<file path="src/rtl/uart_pkg.sv">
// Shared UART types, constants and helpers for the display UART slice.
package uart_pkg;

   typedef enum logic [1:0] {IDLE, START, DATA, STOP} tx_state_t;

   localparam int         UART_DATA_BITS = 8;
   localparam logic [7:0] ASCII_LF       = 8'h0A;

   function automatic logic [7:0] hex_ascii(input logic [3:0] n);
      if (n < 4'd10) return 8'h30 + {4'h0, n};
      else           return 8'h37 + {4'h0, n};
   endfunction

endpackage

</file>
<file path="src/rtl/sync_fifo.sv">
// Single-clock FIFO with push/pop, full/empty flags and occupancy level.
module sync_fifo #(
   parameter int WIDTH = 8,
   parameter int DEPTH = 8
) (
   input  logic                     clk,
   input  logic                     reset_i,
   input  logic                     push_i,
   input  logic [WIDTH-1:0]         data_i,
   input  logic                     pop_i,
   output logic [WIDTH-1:0]         data_o,
   output logic                     full_o,
   output logic                     empty_o,
   output logic [$clog2(DEPTH):0]   level_o
);

   localparam int AW = $clog2(DEPTH);

   logic [WIDTH-1:0] mem_q [DEPTH];
   logic [AW-1:0]    wr_q, rd_q;
   logic [AW:0]      level_q;
   logic             do_push, do_pop;

   // A pop frees the slot this cycle, so a push into a full FIFO still lands.
   assign do_push = push_i & (~full_o | pop_i);
   assign do_pop  = pop_i & ~empty_o;

   always_ff @(posedge clk or posedge reset_i) begin
      if (reset_i) begin
         wr_q    <= '0;
         rd_q    <= '0;
         level_q <= '0;
      end else begin
         if (do_push) wr_q <= wr_q + 1'b1;
         if (do_pop)  rd_q <= rd_q + 1'b1;
         unique case ({do_push, do_pop})
            2'b10:   level_q <= level_q + 1'b1;
            2'b01:   level_q <= level_q - 1'b1;
            default: level_q <= level_q;
         endcase
      end
   end

   always_ff @(posedge clk) begin
      if (do_push) mem_q[wr_q] <= data_i;
   end

   assign data_o  = mem_q[rd_q];
   assign full_o  = (level_q == (AW+1)'(DEPTH));
   assign empty_o = (level_q == '0);
   assign level_o = level_q;

endmodule

</file>
<file path="src/rtl/display_uart_tx.sv">
// Queues display byte changes and sends them as UART 8N1 frames.
// DISPLAY_UART_HEX_ASCII_EN: send each byte as two hex chars plus LF.
module display_uart_tx
   import uart_pkg::*;
#(
   parameter int CLKS_PER_BIT = 217,
   parameter int FIFO_DEPTH   = 8
) (
   input  logic                          clk,
   input  logic                          reset_i,
   input  logic [7:0]                    display_i,
   output logic                          tx_o,
   output logic                          busy_o,
   output logic                          overflow_o,
   output logic [$clog2(FIFO_DEPTH):0]   fifo_level_o
);

   localparam int CW = $clog2(CLKS_PER_BIT);

   tx_state_t   state_q, state_d;
   logic [CW-1:0] cnt_q, cnt_d;
   logic [2:0]  bit_q, bit_d;
   logic [7:0]  shift_q, shift_d;
   logic [7:0]  prev_q;
   logic        tx_q, tx_d;
   logic        busy_q, busy_d;
   logic        ovf_q, ovf_d;
   logic        push, pop, full, empty, bit_done;
   logic [7:0]  head;
`ifdef DISPLAY_UART_HEX_ASCII_EN
   logic [1:0]  char_q, char_d;
   logic [7:0]  byte_q, byte_d;
`endif

   assign push     = (display_i != prev_q);
   assign bit_done = (cnt_q == CW'(CLKS_PER_BIT - 1));

   sync_fifo #(.WIDTH(8), .DEPTH(FIFO_DEPTH)) u_fifo (
      .clk     (clk),
      .reset_i (reset_i),
      .push_i  (push),
      .data_i  (display_i),
      .pop_i   (pop),
      .data_o  (head),
      .full_o  (full),
      .empty_o (empty),
      .level_o (fifo_level_o)
   );

   always_comb begin
      state_d = state_q;
      cnt_d   = (state_q == IDLE || bit_done) ? '0 : cnt_q + 1'b1;
      bit_d   = bit_q;
      shift_d = shift_q;
      pop     = 1'b0;
`ifdef DISPLAY_UART_HEX_ASCII_EN
      char_d  = char_q;
      byte_d  = byte_q;
`endif
      unique case (state_q)
         IDLE: begin
            if (!empty) begin
               pop     = 1'b1;
               state_d = START;
`ifdef DISPLAY_UART_HEX_ASCII_EN
               byte_d  = head;
               char_d  = 2'd0;
               shift_d = hex_ascii(head[7:4]);
`else
               shift_d = head;
`endif
            end
         end
         START: begin
            if (bit_done) begin
               state_d = DATA;
               bit_d   = 3'd0;
            end
         end
         DATA: begin
            if (bit_done) begin
               shift_d = shift_q >> 1;
               if (bit_q == 3'(UART_DATA_BITS - 1)) state_d = STOP;
               else                                  bit_d   = bit_q + 1'b1;
            end
         end
         STOP: begin
            if (bit_done) begin
`ifdef DISPLAY_UART_HEX_ASCII_EN
               if (char_q != 2'd2) begin
                  char_d  = char_q + 1'b1;
                  shift_d = (char_q == 2'd0) ? hex_ascii(byte_q[3:0]) : ASCII_LF;
                  state_d = START;
               end else if (!empty) begin
                  pop     = 1'b1;
                  byte_d  = head;
                  char_d  = 2'd0;
                  shift_d = hex_ascii(head[7:4]);
                  state_d = START;
               end else begin
                  char_d  = 2'd0;
                  state_d = IDLE;
               end
`else
               if (!empty) begin
                  pop     = 1'b1;
                  shift_d = head;
                  state_d = START;
               end else begin
                  state_d = IDLE;
               end
`endif
            end
         end
         default: state_d = IDLE;
      endcase

      // Output bit is registered from the next state so it lines up with it.
      unique case (state_d)
         START:   tx_d = 1'b0;
         DATA:    tx_d = shift_d[0];
         default: tx_d = 1'b1;
      endcase
      busy_d = (state_d != IDLE) | (fifo_level_o != '0) | push;
      ovf_d  = ovf_q | (push & full & ~pop);
   end

   always_ff @(posedge clk or posedge reset_i) begin
      if (reset_i) begin
         state_q <= IDLE;
         cnt_q   <= '0;
         bit_q   <= '0;
         shift_q <= '0;
         prev_q  <= '0;
         tx_q    <= 1'b1;
         busy_q  <= 1'b0;
         ovf_q   <= 1'b0;
`ifdef DISPLAY_UART_HEX_ASCII_EN
         char_q  <= '0;
         byte_q  <= '0;
`endif
      end else begin
         state_q <= state_d;
         cnt_q   <= cnt_d;
         bit_q   <= bit_d;
         shift_q <= shift_d;
         prev_q  <= display_i;
         tx_q    <= tx_d;
         busy_q  <= busy_d;
         ovf_q   <= ovf_d;
`ifdef DISPLAY_UART_HEX_ASCII_EN
         char_q  <= char_d;
         byte_q  <= byte_d;
`endif
      end
   end

   assign tx_o       = tx_q;
   assign busy_o     = busy_q;
   assign overflow_o = ovf_q;

endmodule
</file>
<file path="config.mk">
export PLATFORM = asap7
export DESIGN_NAME = display_uart_tx
export DESIGN_NICKNAME = d
export VERILOG_FILES = /design/src/rtl/uart_pkg.sv /design/src/rtl/sync_fifo.sv /design/src/rtl/display_uart_tx.sv
export SDC_FILE = /design/constraint.sdc
export NUM_CORES = 1
export LEC_CHECK = 0
export BUFFER_PORTS_ARGS = -buffer_cell BUFx3_ASAP7_75t_R
export CORE_MARGIN = 2.5
export CORE_UTILIZATION = 30
export CORNER = WC
export CTS_BUF_LIST = BUFx8_ASAP7_75t_R
export DETAILED_ROUTE_END_ITERATION = 10
export MAX_ROUTING_LAYER = M5
export PLACE_DENSITY = 0.55
export SLEW_MARGIN = 20
export SYNTH_ARGS = -nofsm -noshare
export SYNTH_HDL_FRONTEND = slang
export SYNTH_SLANG_ARGS = --single-unit
</file>
<file path="constraint.sdc">
# times in ps, capacitances in fF
create_clock -name clk -period 490 [get_ports clk]
set_input_delay 24.5 -clock clk [delete_from_list [all_inputs] [get_ports clk]]
set_output_delay 24.5 -clock clk [all_outputs]
set_load 2 [all_outputs]
</file>
==> run summary <==
Result of the run: complete, but fails checks
Violated checks: negative setup slack
Clock transition at path regs: 31 ps
Synth top area share: 24.1%
Area fraction in compound gates after synthesis: 21.0%
Post-Syn Area: 77.6 µm²
Flip-flop and latch count after synthesis: 106
Overall Global Routing Usage: 5.47%
Cell mode on critical path: OR5x1
Max transition margin: 32.7%
Slowest cell delay on critical path: 98 ps
Horizontal die dimension: 21.1 µm
Proportion of layout cells with a drive suffix above 1: 35.4%
Async S/R FF share, synth: 39.6%
Post-Synthesis Cells: 547
Count of pins over their slew limit: 0
Class of the tightest hold or removal check: primary input to register
Critical path class: register to register
Share of the yosys chip area belonging to registers: 44.6%
Pre-Repair DR Iteration Count: 3
Y dimension of the die: 21.1 µm
Number of buffers added on ports: 16
# clock sinks: 106
Startpoint type of the worst setup path: register
Count of maximum capacitance violations: 0
Post-synthesis cell type count: 36
Achievable clock frequency: 1990 MHz
Root buffer cell: BUFx8
Final setup fails: 31
Clock insertion delay at the later pin of the skew report: 83 ps
Warnings from Yosys: 1
Global-route wire length before repair: 2400 µm
Setup TNS Final: -255 ps
Final-report hold violation count: 0
Setup repair after global routing missed its margin: yes
Area leader, netlist: DFFHQNx1
Worst clock skew on the final layout: 7.75 ps
Most repeated cell in the gate-level netlist after synthesis: DFFHQNx1
Crit. End Element: register
XOR/XNOR share of the synthesized area: 3.93%
CTS Buf Count: 9
Detailed-placement wirelength estimate: 1050 µm
Pin count of the biggest net entering global routing: 32
Vias post-DR: 5001
Shortest period the worst path allows: 501 ps
Antenna Diode Count: 0
Placed instance area: 83.2 µm²
M3 wire length: 773 µm
Leftover overflow at the end of global routing: 0
H-tree depth: 3
Net total in the final layout: 644
Average detailed-routed wire length per instance: 2.00 µm
Post-route design area: 87.9 µm²
Initial cell density of the core: 30.9%
Number of DRC violations after detailed-routing iteration 0: 107
Top cells by area in the synthesized netlist: DFFHQNx1 (24%), DFFASRHQNx1 (21%), NAND2x1 (6.9%)
Clock tree from TritonCTS: built
Synthesized-area fraction occupied by adder cells: 0.263%
Site row count: 58
Cell with the largest stage delay on the worst path: DFFASRHQNx1
Vias in the first global route: 4701
Slew @ Worst Pin: 215 ps
Synthesized area per cell: 0.142 µm²
Top_reg_cell synth: DFFHQNx1
Core area: 251 µm²
Number of buffers on the longest clock path: 2
Power per standard cell area: 9450 nW/µm²
Final Worst Setup Slack: -11.5 ps
M4 WL: 85 µm
Overall die area: 444 µm²
Count of nets left with antenna violations after detail routing: 0
Top-level port count: 17
Peak supply drop: 2730 µV
Synth-to-layout area growth: 13.4%
Critical Path AT: 566 ps
Dominant combinational cell family by area after synthesis: simple AND/OR/NAND/NOR gates
Leakage Power: 0.986 µW
Top cell types by occurrence after synthesis: DFFHQNx1 (64), NAND2x1 (61), AO21x1 (57)
Simple logic cell fraction of the synthesized area: 22.3%
Gp weighted congestion: 0.597
DRT M2 WL: 627 µm
Tcrit/Tclk final: 102%
Total routed wirelength: 1510 µm
Post-route DRC: 0
Worst endpoint required time: 554 ps
Mean number of vias per cell: 6.63
Worst-path fanout max: 16
Worst path cell trace: OR4x1 > OR5x1 > AND4x2 > OR5x1 > BUFx6f > NAND2x1 > OA21x2
==> routing by layer <==
layer	global-route usage [%]	part of all wire [%]
M2	9.48	42
M3	8.55	51
M4	1.33	5.6
M5	0.986	1.5
M6	-	0
M7	-	0
==> state kept, by name (all words and copies together), names as in the netlist <==
name and cells:
shift_q 8, bit_q 3, u_fifo.rd_q 3, overflow_o 1, u_fifo.mem_q 64, busy_o 1, state_q 2, cnt_q 8
tx_o 1, prev_q 8, u_fifo.wr_q 3, u_fifo.level_o 4
==> what timing repair did <==
| item | 4_1_cts | 5_1_grt |
|---|---|---|
| cloned | 0 | 1 |
| setup endpoints to repair | 47 | 37 |
| pin swaps | 3 | 7 |
| gates resized for setup | 0 | 4 |
| hold buffers | 15 | 0 |
| endpoints found under the hold margin | 84 | 0 |
| setup buffers | 4 | 5 |
==> cell usage in the layout, fill, tap and decap left out, drive strengths merged, types with 4 or more instances in the layout <==
| master | count |
|---|---|
| AND2 | 28 |
| AND3 | 12 |
| AND4 | 5 |
| AND5 | 5 |
| AO21 | 58 |
| AOI21 | 13 |
| AOI22 | 6 |
| BUF | 84 |
| DFFASRHQN | 42 |
| DFFHQN | 64 |
| INV | 43 |
| NAND2 | 61 |
| NOR2 | 38 |
| OA21 | 46 |
| OA211 | 21 |
| OAI21 | 4 |
| OR2 | 5 |
| OR3 | 23 |
| OR5 | 5 |
| TIEHI | 42 |
| XNOR2 | 18 |
==> final cells by class <==
class	count	area, µm²
tie	42	1.84
sequential	106	34.6
fill	1139	163
multi-input combinational	361	37.4
clock inverter	7	1.04
tap	116	3.38
inverter	38	1.68
clock buffer	9	1.57
timing repair buffer	75	6.49
==> critical path: cells and delay by family (launching register included) <==
| kind | cells | cell delay, ps |
|---|---|---|
| AND/OR/NAND/NOR | 5 | 298 |
| buffers and inverters | 1 | 47 |
| AO/OA/AOI/OAI | 1 | 34 |
| flip-flops | 1 | 98 |
==> where the power goes <==
| group | internal (µW) | switching (µW) |
|---|---|---|
| Clock | 55.6 | 74.6 |
| Sequential | 317 | 55.9 |
| Combinational | 187 | 140 |
| Total | 560 | 271 |
==> through the flow <==
step	worst slack, ps	util, %	cells	hold slack (ps)	power [µW]
floorplan	-20.9	-	588	5.64	675
global placement	-4.37	33.1	713	45.8	693
detailed placement	-7.12	33.1	713	45.7	696
CTS	-10.0	34.8	748	8.60	833
global route	-24.1	35.0	754	8.17	863
finish	-11.5	35.0	754	10.2	831
==> worst paths after layout <==
kind	from	end	slack [ps]	cells after the start
worst max-delay path	cnt_q[7]$_DFF_PP0_	u_fifo.mem_q[2][5]$_DFFE_PP_	-11	7
worst min-delay path	display_i[7]	prev_q[7]$_DFF_PP0_	10	3
worst max register to register	cnt_q[7]$_DFF_PP0_	u_fifo.mem_q[2][5]$_DFFE_PP_	-11	7
worst min register to register	u_fifo.mem_q[6][0]$_DFFE_PP_	u_fifo.mem_q[6][0]$_DFFE_PP_	80	1
max in group asynchronous	reset_i	bit_q[1]$_DFFE_PP0P_	330	4
min in group asynchronous	reset_i	prev_q[7]$_DFF_PP0_	18	3
==> logic make-up (layout without fill, tap and decap cells) <==
logic type,after synthesis,in the layout
simple gates,185,185
compound gates,156,156
flops,106,106
buf+inv,79,129
xor+xnor,19,19
fa+ha+maj,1,1
other cells,1,42
Note: power is estimated with default switching activity, not from simulation.
